===== src/rtl/odliczanie_pkg.sv =====
// Shared constants, FSM state type and the mod-720 angle helper for the crank-angle timebase.
package odliczanie_pkg;

    localparam int unsigned KAT_CYKLU = 720;
    localparam int unsigned SZER_KATA = 10;
    localparam logic [SZER_KATA:0] KAT_CYKLU_W = 11'd720;

    typedef enum logic {STOP, RUN} stan_e;

    // kat + dopelnienie stays below 1440, so one conditional subtract reduces it mod 720.
    function automatic logic [SZER_KATA-1:0] kat_przesuniety(
        input logic [SZER_KATA-1:0] kat,
        input logic [SZER_KATA:0]   dopelnienie
    );
        logic [SZER_KATA:0] suma;
        suma = {1'b0, kat} + dopelnienie;
        if (suma >= KAT_CYKLU_W) begin
            suma = suma - KAT_CYKLU_W;
        end
        return suma[SZER_KATA-1:0];
    endfunction

endpackage


===== src/rtl/preskaler_stopni.sv =====
// Clock-to-degree prescaler. The shadow period is retimed into the active period only on
// run entry or at a degree boundary.
module preskaler_stopni #(
    parameter int unsigned SZER_TAKT = 9
) (
    input  logic                 clk,
    input  logic                 reset,
    input  logic                 start_i,
    input  logic                 liczy_i,
    input  logic                 strobe_i,
    input  logic [SZER_TAKT-1:0] okres_i,
    output logic                 tik_o,
    output logic                 shadow_niezerowy_o
);

    localparam logic [SZER_TAKT-1:0] JEDEN = {{(SZER_TAKT-1){1'b0}}, 1'b1};

    logic [SZER_TAKT-1:0] shadow_q, shadow_d;
    logic [SZER_TAKT-1:0] aktywny_q, aktywny_d;
    logic [SZER_TAKT-1:0] licznik_q, licznik_d;
    logic                 koniec;

    assign koniec             = (licznik_q == (aktywny_q - JEDEN));
    assign tik_o              = liczy_i && koniec;
    assign shadow_niezerowy_o = (shadow_q != '0);

    always_comb begin
        shadow_d  = shadow_q;
        aktywny_d = aktywny_q;
        licznik_d = licznik_q;
        if (strobe_i && (okres_i != '0)) begin
            shadow_d = okres_i;
        end
        // Loads read shadow_q, so a coincident strobe only takes effect one degree later.
        if (start_i) begin
            aktywny_d = shadow_q;
            licznik_d = '0;
        end else if (liczy_i) begin
            if (koniec) begin
                licznik_d = '0;
                aktywny_d = shadow_q;
            end else begin
                licznik_d = licznik_q + JEDEN;
            end
        end else begin
            licznik_d = '0;
        end
    end

    always_ff @(posedge clk or posedge reset) begin
        if (reset) begin
            shadow_q  <= '0;
            aktywny_q <= '0;
            licznik_q <= '0;
        end else begin
            shadow_q  <= shadow_d;
            aktywny_q <= aktywny_d;
            licznik_q <= licznik_d;
        end
    end

endmodule


===== src/rtl/odliczanie_wielocylindrowe.sv =====
// N-cylinder crank-angle timebase: 720-degree cycle counter, phase-shifted cylinder angles,
// per-cylinder revolution counters and ignition pulses at a programmable advance.
module odliczanie_wielocylindrowe
    import odliczanie_pkg::*;
#(
    parameter int unsigned LICZBA_CYLINDROW = 2,
    parameter int unsigned SZER_TAKT        = 9,
    parameter int unsigned SZER_OBROTOW     = 4
) (
    input  logic                                   clk,
    input  logic                                   reset,
    input  logic                                   rozruch,
    input  logic                                   sygnal_zmiany_rpm,
    input  logic [SZER_TAKT-1:0]                   taktowanie_na_stopien,
    input  logic [9:0]                             wyprzedzenie,
    output logic [LICZBA_CYLINDROW*SZER_KATA-1:0]  kat_cylindra,
    output logic [LICZBA_CYLINDROW*SZER_OBROTOW-1:0] zliczanie_obrotow,
    output logic [LICZBA_CYLINDROW-1:0]            iskra,
    output logic                                   pracuje
);

    localparam logic [SZER_OBROTOW-1:0] OBR_JEDEN = {{(SZER_OBROTOW-1){1'b0}}, 1'b1};

    stan_e                stan_q, stan_d;
    logic [SZER_KATA-1:0] kat_q, kat_d;
    logic                 pracuje_q, pracuje_d;
    logic                 start, liczy, tik, shadow_niezerowy;
    logic                 iskra_dozwolona;
    logic [SZER_KATA-1:0] kat_iskry;

    assign start = (stan_q == STOP) && rozruch && shadow_niezerowy;
    assign liczy = (stan_q == RUN) && rozruch;

    preskaler_stopni #(
        .SZER_TAKT (SZER_TAKT)
    ) u_preskaler (
        .clk                (clk),
        .reset              (reset),
        .start_i            (start),
        .liczy_i            (liczy),
        .strobe_i           (sygnal_zmiany_rpm),
        .okres_i            (taktowanie_na_stopien),
        .tik_o              (tik),
        .shadow_niezerowy_o (shadow_niezerowy)
    );

    // An advance of 0 would give 720, which must fold back to angle 0.
    always_comb begin
        iskra_dozwolona = (wyprzedzenie <= 10'd719);
        kat_iskry       = '0;
        if (wyprzedzenie != 10'd0) begin
            kat_iskry = SZER_KATA'(KAT_CYKLU_W - {1'b0, wyprzedzenie});
        end
    end

    always_comb begin
        stan_d = stan_q;
        kat_d  = kat_q;
        unique case (stan_q)
            STOP: begin
                kat_d = '0;
                if (start) begin
                    stan_d = RUN;
                end
            end
            RUN: begin
                if (!rozruch) begin
                    stan_d = STOP;
                    kat_d  = '0;
                end else if (tik) begin
                    kat_d = (kat_q == 10'd719) ? '0 : kat_q + 10'd1;
                end
            end
            default: begin
                stan_d = STOP;
                kat_d  = '0;
            end
        endcase
        pracuje_d = (stan_d == RUN);
    end

    always_ff @(posedge clk or posedge reset) begin
        if (reset) begin
            stan_q    <= STOP;
            kat_q     <= '0;
            pracuje_q <= 1'b0;
        end else begin
            stan_q    <= stan_d;
            kat_q     <= kat_d;
            pracuje_q <= pracuje_d;
        end
    end

    assign pracuje = pracuje_q;

    for (genvar k = 0; k < LICZBA_CYLINDROW; k++) begin : g_cyl
        localparam int unsigned       PRZES  = k * KAT_CYKLU / LICZBA_CYLINDROW;
        localparam logic [SZER_KATA:0] DOPELN = (SZER_KATA + 1)'(KAT_CYKLU - PRZES);

        logic [SZER_KATA-1:0]    kat_c_q, kat_c_d;
        logic [SZER_OBROTOW-1:0] obr_q, obr_d;
        logic                    iskra_q, iskra_d;

        // Counters are already zero on entry because STOP holds them cleared.
        always_comb begin
            kat_c_d = '0;
            obr_d   = '0;
            iskra_d = 1'b0;
            if (stan_d == RUN) begin
                kat_c_d = kat_przesuniety(kat_d, DOPELN);
                obr_d   = obr_q;
                if (tik) begin
                    if ((kat_c_d == 10'd0) || (kat_c_d == 10'd360)) begin
                        obr_d = obr_q + OBR_JEDEN;
                    end
                    iskra_d = iskra_dozwolona && (kat_c_d == kat_iskry);
                end
            end
        end

        always_ff @(posedge clk or posedge reset) begin
            if (reset) begin
                kat_c_q <= '0;
                obr_q   <= '0;
                iskra_q <= 1'b0;
            end else begin
                kat_c_q <= kat_c_d;
                obr_q   <= obr_d;
                iskra_q <= iskra_d;
            end
        end

        assign kat_cylindra[SZER_KATA*k +: SZER_KATA]            = kat_c_q;
        assign zliczanie_obrotow[SZER_OBROTOW*k +: SZER_OBROTOW] = obr_q;
        assign iskra[k]                                          = iskra_q;
    end

endmodule

===== config.mk =====
export PLATFORM = ihp-sg13g2
export DESIGN_NAME = odliczanie_wielocylindrowe
export DESIGN_NICKNAME = d
export VERILOG_FILES = /design/src/rtl/odliczanie_pkg.sv /design/src/rtl/preskaler_stopni.sv /design/src/rtl/odliczanie_wielocylindrowe.sv
export SDC_FILE = /design/constraint.sdc
export NUM_CORES = 1
export LEC_CHECK = 0
export BUFFER_PORTS_ARGS = -buffer_cell sg13g2_buf_1
export CAP_MARGIN = 20
export CELL_PAD_IN_SITES_DETAIL_PLACEMENT = 0
export CELL_PAD_IN_SITES_GLOBAL_PLACEMENT = 1
export CORE_ASPECT_RATIO = 0.6
export CORE_UTILIZATION = 41
export CTS_CLUSTER_DIAMETER = 50
export CTS_CLUSTER_SIZE = 8
export DETAILED_ROUTE_END_ITERATION = 6
export PLACE_DENSITY_LB_ADDON = 0.1
export RECOVER_POWER = 100
export SYNTH_ARGS = -nofsm -noshare
export SYNTH_HDL_FRONTEND = slang
export SYNTH_SLANG_ARGS = --single-unit

===== constraint.sdc =====
create_clock -name clk -period 2.2 [get_ports clk]
set_input_delay 0.33 -clock clk [delete_from_list [all_inputs] [get_ports clk]]
set_output_delay 0.33 -clock clk [all_outputs]
set_load 0.05 [all_outputs]

Word-level counts from Yosys, hierarchy flattened
Index checks and enable logic that the tools add are counted.
{ "totals": {"register_bits": 68} }
{ "classes": {"n_addsub": 10, "magnitude_cmp": 3, "eq_ne": 9, "mux": 30, "n_bitwise": 1, "reduce_logical": 19} }
{ "op_table": {"columns": ["cell", "n"], "rows": [
  ["10-bit 2-to-1 mux", 10],
  ["9-bit 2-to-1 mux", 6],
  ["4-bit 2-to-1 mux", 6],
  ["11-bit by 10-bit >= comparator with 1-bit output (second input constant)", 2],
  ["10-bit == test", 2],
  ["10-bit by 9-bit == test with 1-bit output (second input constant)", 2],
  ["10-bit logical NOT", 2],
  ["10-bit case mux with 2 select lines", 1],
  ["10-bit subtractor (second input constant)", 2],
  ["9-bit nonzero test", 2],
  ["10-bit by 10-bit adder with 11-bit output (second input constant)", 1],
  ["10-bit by 9-bit adder with 11-bit output (second input constant)", 1],
  ["10-bit by 1-bit adder with 10-bit output (second input constant)", 1],
  ["10-bit == test (second input constant)", 1],
  ["10-bit <= comparator (second input constant)", 1],
  ["10-bit nonzero test", 1],
  ["10-bit subtractor (first input constant)", 1],
  ["9-bit by 1-bit adder with 9-bit output (second input constant)", 1],
  ["9-bit == test", 1],
  ["9-bit by 1-bit subtractor with 9-bit output (second input constant)", 1],
  ["4-bit by 1-bit adder with 4-bit output (second input constant)", 2],
  ["1-bit logical AND", 7],
  ["1-bit 2-to-1 mux", 6],
  ["2-bit by 1-bit inequality test with 1-bit output (second input constant)", 3],
  ["other kinds (5)", 9]
]} }

Longest topological paths before layout
{ "depth": {"depth_word": 15, "depth_mapped": 17, "ltp_nobuf": 13} }

Modules after synthesis
From an unflattened synthesis, not the netlist that was laid out.
{ "hier_totals": {"hier_cells": 479, "hier_area_um2": 7101.2} }
{ "modules_own_cells": {"columns": ["module", "n_inst", "cells_per_inst", "area_each_um2", "seq_area_each_um2"], "rows": [
  ["odliczanie_wielocylindrowe", 1, 348, 4590.2, 1371.7],
  ["preskaler_stopni", 1, 131, 2511.0, 1322.7]
]} }

Least setup slack after synthesis
No wires, ideal clock.
{ "synth_timing": {"path_type": "register -> register", "startpoint": "register u_preskaler.aktywny_q[1]", "endpoint": "register g_cyl[1].iskra_q", "setup_ps": 138, "t_arrival_ps": 2296, "required_time_ps": 2062, "setup_slack_ps": -234, "stages_incl_launch_ff": 17, "n_path_buf": 3, "cell_sequence": "dfrbpq_1 buf_8 or4_1 buf_4 or2_1 mux2_1 a221oi_1 and3_1 mux2_1 buf_2 inv_1 o21ai_1 a221oi_1 xnor2_1 xor2_1 mux2_1 a221oi_1"} }
{ "synth_between": {"elab_chain_cells": 14} }
{ "synth_rtl": {"columns": ["item", "line_no", "source"], "rows": [
  ["from (decl)", "preskaler_stopni.sv:19", "logic [SZER_TAKT-1:0] aktywny_q, aktywny_d;"],
  ["from (signal assigned)", "preskaler_stopni.sv:57", "aktywny_q <= aktywny_d;"],
  ["9-bit by 1-bit subtractor with 9-bit output (*)", "preskaler_stopni.sv:23", "assign koniec = (licznik_q == (aktywny_q - JEDEN));"],
  ["9-bit == test (*)", "preskaler_stopni.sv:23", null],
  ["1-bit logical AND (*)", "preskaler_stopni.sv:24", "assign tik_o = liczy_i && koniec;"],
  ["10-bit 2-to-1 mux", "odliczanie_wielocylindrowe.sv:70", "end else if (tik) begin"],
  ["10-bit 2-to-1 mux", "odliczanie_wielocylindrowe.sv:67", "if (!rozruch) begin"],
  ["10-bit case mux with 2 select lines", "odliczanie_wielocylindrowe.sv:59", "unique case (stan_q)"],
  ["10-bit by 9-bit adder with 11-bit output", "odliczanie_pkg.sv:16", "suma = {1'b0, kat} + dopelnienie;"],
  ["10-bit subtractor / 11-bit by 10-bit >= comparator with 1-bit output (equally long branches)", "odliczanie_pkg.sv:18, odliczanie_pkg.sv:17", null],
  ["10-bit 2-to-1 mux", "odliczanie_pkg.sv:17", "if (suma >= KAT_CYKLU_W) begin"],
  ["10-bit 2-to-1 mux", "odliczanie_wielocylindrowe.sv:109", "if (stan_d == RUN) begin"],
  ["10-bit == test", "odliczanie_wielocylindrowe.sv:116", "iskra_d = iskra_dozwolona && (kat_c_d == kat_iskry);"],
  ["1-bit logical AND", "odliczanie_wielocylindrowe.sv:116", null],
  ["1-bit 2-to-1 mux (*)", "odliczanie_wielocylindrowe.sv:112", "if (tik) begin"],
  ["1-bit 2-to-1 mux (*)", "odliczanie_wielocylindrowe.sv:109", null],
  ["named net g_cyl[1].iskra_d", "odliczanie_wielocylindrowe.sv:102", "logic iskra_q, iskra_d;"],
  ["to (signal assigned)", "odliczanie_wielocylindrowe.sv:129", "iskra_q <= iskra_d;"],
  ["to (decl)", "odliczanie_wielocylindrowe.sv:102", null]
]} }
Mark *: on every way through the listed nets, which the timed path passes. The rest lies on a longest branch. The select of a mux whose other input is x is not followed.
A chain may end at the register's enable or synchronous reset.

Worst setup path after layout
{ "layout_timing": {"startpoint": "register u_preskaler.aktywny_q[2]", "endpoint": "register g_cyl[0].obr_q[1]"} }
{ "layout_between": {"elab_chain_cells": 14} }
{ "layout_rtl": {"columns": ["item", "line_no", "source"], "rows": [
  ["9-bit by 1-bit subtractor with 9-bit output (*)", "preskaler_stopni.sv:23", null],
  ["9-bit == test (*)", "preskaler_stopni.sv:23", null],
  ["1-bit logical AND (*)", "preskaler_stopni.sv:24", null],
  ["10-bit 2-to-1 mux", "odliczanie_wielocylindrowe.sv:70", null],
  ["10-bit 2-to-1 mux", "odliczanie_wielocylindrowe.sv:67", null],
  ["10-bit case mux with 2 select lines", "odliczanie_wielocylindrowe.sv:59", null],
  ["10-bit by 10-bit adder with 11-bit output", "odliczanie_pkg.sv:16", null],
  ["10-bit subtractor / 11-bit by 10-bit >= comparator with 1-bit output (equally long branches)", "odliczanie_pkg.sv:18, odliczanie_pkg.sv:17", null],
  ["10-bit 2-to-1 mux", "odliczanie_pkg.sv:17", null],
  ["10-bit 2-to-1 mux", "odliczanie_wielocylindrowe.sv:109", null],
  ["10-bit by 9-bit == test with 1-bit output / 10-bit logical NOT (equally long branches)", "odliczanie_wielocylindrowe.sv:113", "if ((kat_c_d == 10'd0) || (kat_c_d == 10'd360)) begin"],
  ["1-bit logical OR", "odliczanie_wielocylindrowe.sv:113", null],
  ["2-bit by 1-bit inequality test with 1-bit output (no source line)", null, null],
  ["2-bit AND reduction (no source line) (*)", null, null],
  ["to (signal assigned)", "odliczanie_wielocylindrowe.sv:128", "obr_q <= obr_d;"],
  ["to (decl)", "odliczanie_wielocylindrowe.sv:101", "logic [SZER_OBROTOW-1:0] obr_q, obr_d;"]
]} }
Every way passes the cells marked *; elsewhere a longest branch is shown, timed or not. The select of a mux whose other input is x is not followed.

==> impl_metrics.json <==
{
  "drv_cap": 0,
  "ir_drop_uv": 4155,
  "htreeDepth": 3,
  "synth_cell_types": 33,
  "fin_area_um2": 7838,
  "netlist_instances": 424,
  "cts_sinks": 55,
  "wirelength_um": 13650,
  "grt_max_degree": 9,
  "period_needed_ps": 2362,
  "grt_overflow": 0,
  "slew_headroom_pct": 88.46,
  "setup_viol": 10,
  "fin_nets": 597,
  "cts_inserted_buffers": 9,
  "fanout_violations": 0,
  "ys_seq_area_share_pct": 41.00,
  "ios": 54,
  "final_hold_viol_count": 0,
  "drt-vias-per-instance": 5.777,
  "first_iter_violations": 164,
  "cts_tree": "done",
  "post-route-worst-setup-slack_ps": -162.2,
  "clk_latency_ps": 170,
  "grtUsageTotal_pct": 7.117,
  "ys_seq_elements": 55,
  "tap_cells": 0,
  "clk_pin_slew_ps": 30,
  "synth_area_um2": 6572,
  "synthFlopType": "dfrbpq_1",
  "io_buffers": 53,
  "initial_core_util_pct": 42.74,
  "dr_wl_metal4_um": 165,
  "vias": 3310,
  "ctsHoldBuffers": 0,
  "area_delta_synth_final_pct": 19.27,
  "place_area_um2": 7521,
  "crit_fanout": 7,
  "mostFrequentLayoutCell": "buf_1",
  "finalCritPeriodShare_pct": 107.4,
  "skew_ps": 3.863,
  "rows": 25,
  "tightest_slew_ps": 289.3,
  "n_antenna_cell": 0,
  "setup_tns_ps": -1341,
  "wl_metal2_um": 5961,
  "power.density_nw_per_um2": 296.3,
  "critPathKind": "register to register",
  "status": "finished with violations",
  "cp.arrival_ps": 2410,
  "syn_avg_cell_area_um2": 15.50,
  "drc": 0,
  "die-area_um2": 26410,
  "rsz0062_at_grt": "true",
  "max_freq_mhz": 423.3,
  "violations": "setup timing",
  "drive_above_1_share_pct": 6.806,
  "die_w_um": 198.4,
  "wl_per_cell_um": 23.82,
  "antenna_found_initial": 0,
  "dr.pass1.iters": 4,
  "hp-class": "register to register",
  "whs_ps": 322.3,
  "leakagePower_nw": 506.7,
  "clockBufferDepth": 2,
  "die_h_um": 133.1,
  "ys_warn_count": 1,
  "grt_pass1_wl_um": 21930,
  "drtAntennaViolNets": 0,
  "p_total_mw": 2.322,
  "final_cell_mix": "buf_1, dfrbpq_1, nor2_1, xnor2_1, mux2_1",
  "cp-end-kind": "register",
  "dr_wl_metal3_um": 7519,
  "dp_hpwl_um": 11300,
  "root_buffer": "buf_8",
  "core_area_um2": 15380,
  "cp.required_ps": 2250,
  "syn-num-nets": 447,
  "grt_pass1_vias": 3552,
  "slew_violations": 0,
  "gp_congestion": 0.5001,
  "cp-start-kind": "register"
}
## routing by layer
layer	GRT usage (%)	part of all wire, %	vias to the layer above
Metal5	0	0	-
Metal4	0	1.2	0
Metal3	14.34	55	53
Metal2	13.95	44	1457
Metal1	-	-	1800
## Yosys cell counts (16+ instances only)
library cell  instances  area share [%]
buf_1                27             3.0
xor2_1               18             4.0
nand2_1              24             2.7
inv_1                17             1.4
dfrbpq_1             55              41
nand3_1              17             2.3
xnor2_1              30             6.6
mux2_1               27             7.5
nor3_1               16             2.2
nor2_1               53             5.9
## flip-flops by register name, summed over array words and instances (netlist names)
register	flops
g_cyl.iskra_q	2
g_cyl.kat_c_q	14
g_cyl.obr_q	8
kat_q	3
pracuje	1
u_preskaler.aktywny_q	9
u_preskaler.licznik_q	9
u_preskaler.shadow_q	9
## worst max-delay path: stages, from the launching register on
cell,delay (ps)
dfrbpq_1,170
or4_1,240
buf_2,110
xnor2_1,80
a221oi_1,110
nor3_2,110
buf_2,130
buf_1,110
nand3_1,120
o21ai_1,130
a21oi_1,180
or4_1,250
a21oi_2,160
buf_1,120
nand2_2,50
xor2_1,100
nor2_1,70
## worst paths after layout
| check | from | endpoint | slack (ps) | depth (start not counted) |
|---|---|---|---|---|
| max | u_preskaler.aktywny_q[2]$_DFFE_PP0P_ | g_cyl[0].obr_q[1]$_DFFE_PP0P_ | -160 | 16 |
| min | g_cyl[0].obr_q[3]$_DFFE_PP0P_ | g_cyl[0].obr_q[3]$_DFFE_PP0P_ | 320 | 2 |
| max reg2reg | u_preskaler.aktywny_q[2]$_DFFE_PP0P_ | g_cyl[0].obr_q[1]$_DFFE_PP0P_ | -160 | 16 |
| min reg2reg | g_cyl[0].obr_q[3]$_DFFE_PP0P_ | g_cyl[0].obr_q[3]$_DFFE_PP0P_ | 320 | 2 |
| max in group asynchronous | reset | kat_q[1]$_DFF_PP0_ | 1110 | 4 |
| min in group asynchronous | reset | u_preskaler.aktywny_q[0]$_DFFE_PP0P_ | 520 | 2 |
## layout make-up
class                   count  area, um2
clock buffers               9      212.3
clock inverters             1      5.443
fillers                   905       7539
inverters                  17      99.79
multi-input cells         317       3516
flip-flops and latches     55       2696
repair buffers            174       1308
## logic make-up after synthesis
group	count (synthesis)	synth area share, %
mux	27	7.455
buf+inv	52	5.964
xor+xnor	48	10.60
simple gates	188	26.23
compound gates	54	8.747
flops	55	41.00
## what timing repair did
item	4_1_cts	5_1_grt
setup buffers	5	5
endpoints found under the setup margin	10	14
pin swaps	28	7
gates resized for setup	11	8
endpoints found under the hold margin	0	0
gates cloned	0	0
## report_power, final
part           total, mW  internal, mW  switching [mW]
sequential          1.47          1.43          0.0357
clock              0.540         0.303           0.237
combinational      0.316         0.142           0.175
total               2.32          1.87           0.447
## through the flow
| stage | std cells | setup WS (ps) | utilization (%) |
|---|---|---|---|
| finish | 573 | -162.2 | 50.97 |
| floorplan | 424 | -209.8 | - |
| detailed placement | 554 | -200.8 | 48.91 |
| CTS | 569 | -137.5 | 50.82 |
| global placement | 554 | -148.5 | 48.91 |
| global route | 573 | -358.1 | 50.97 |
(Power assumes the default switching activity.)
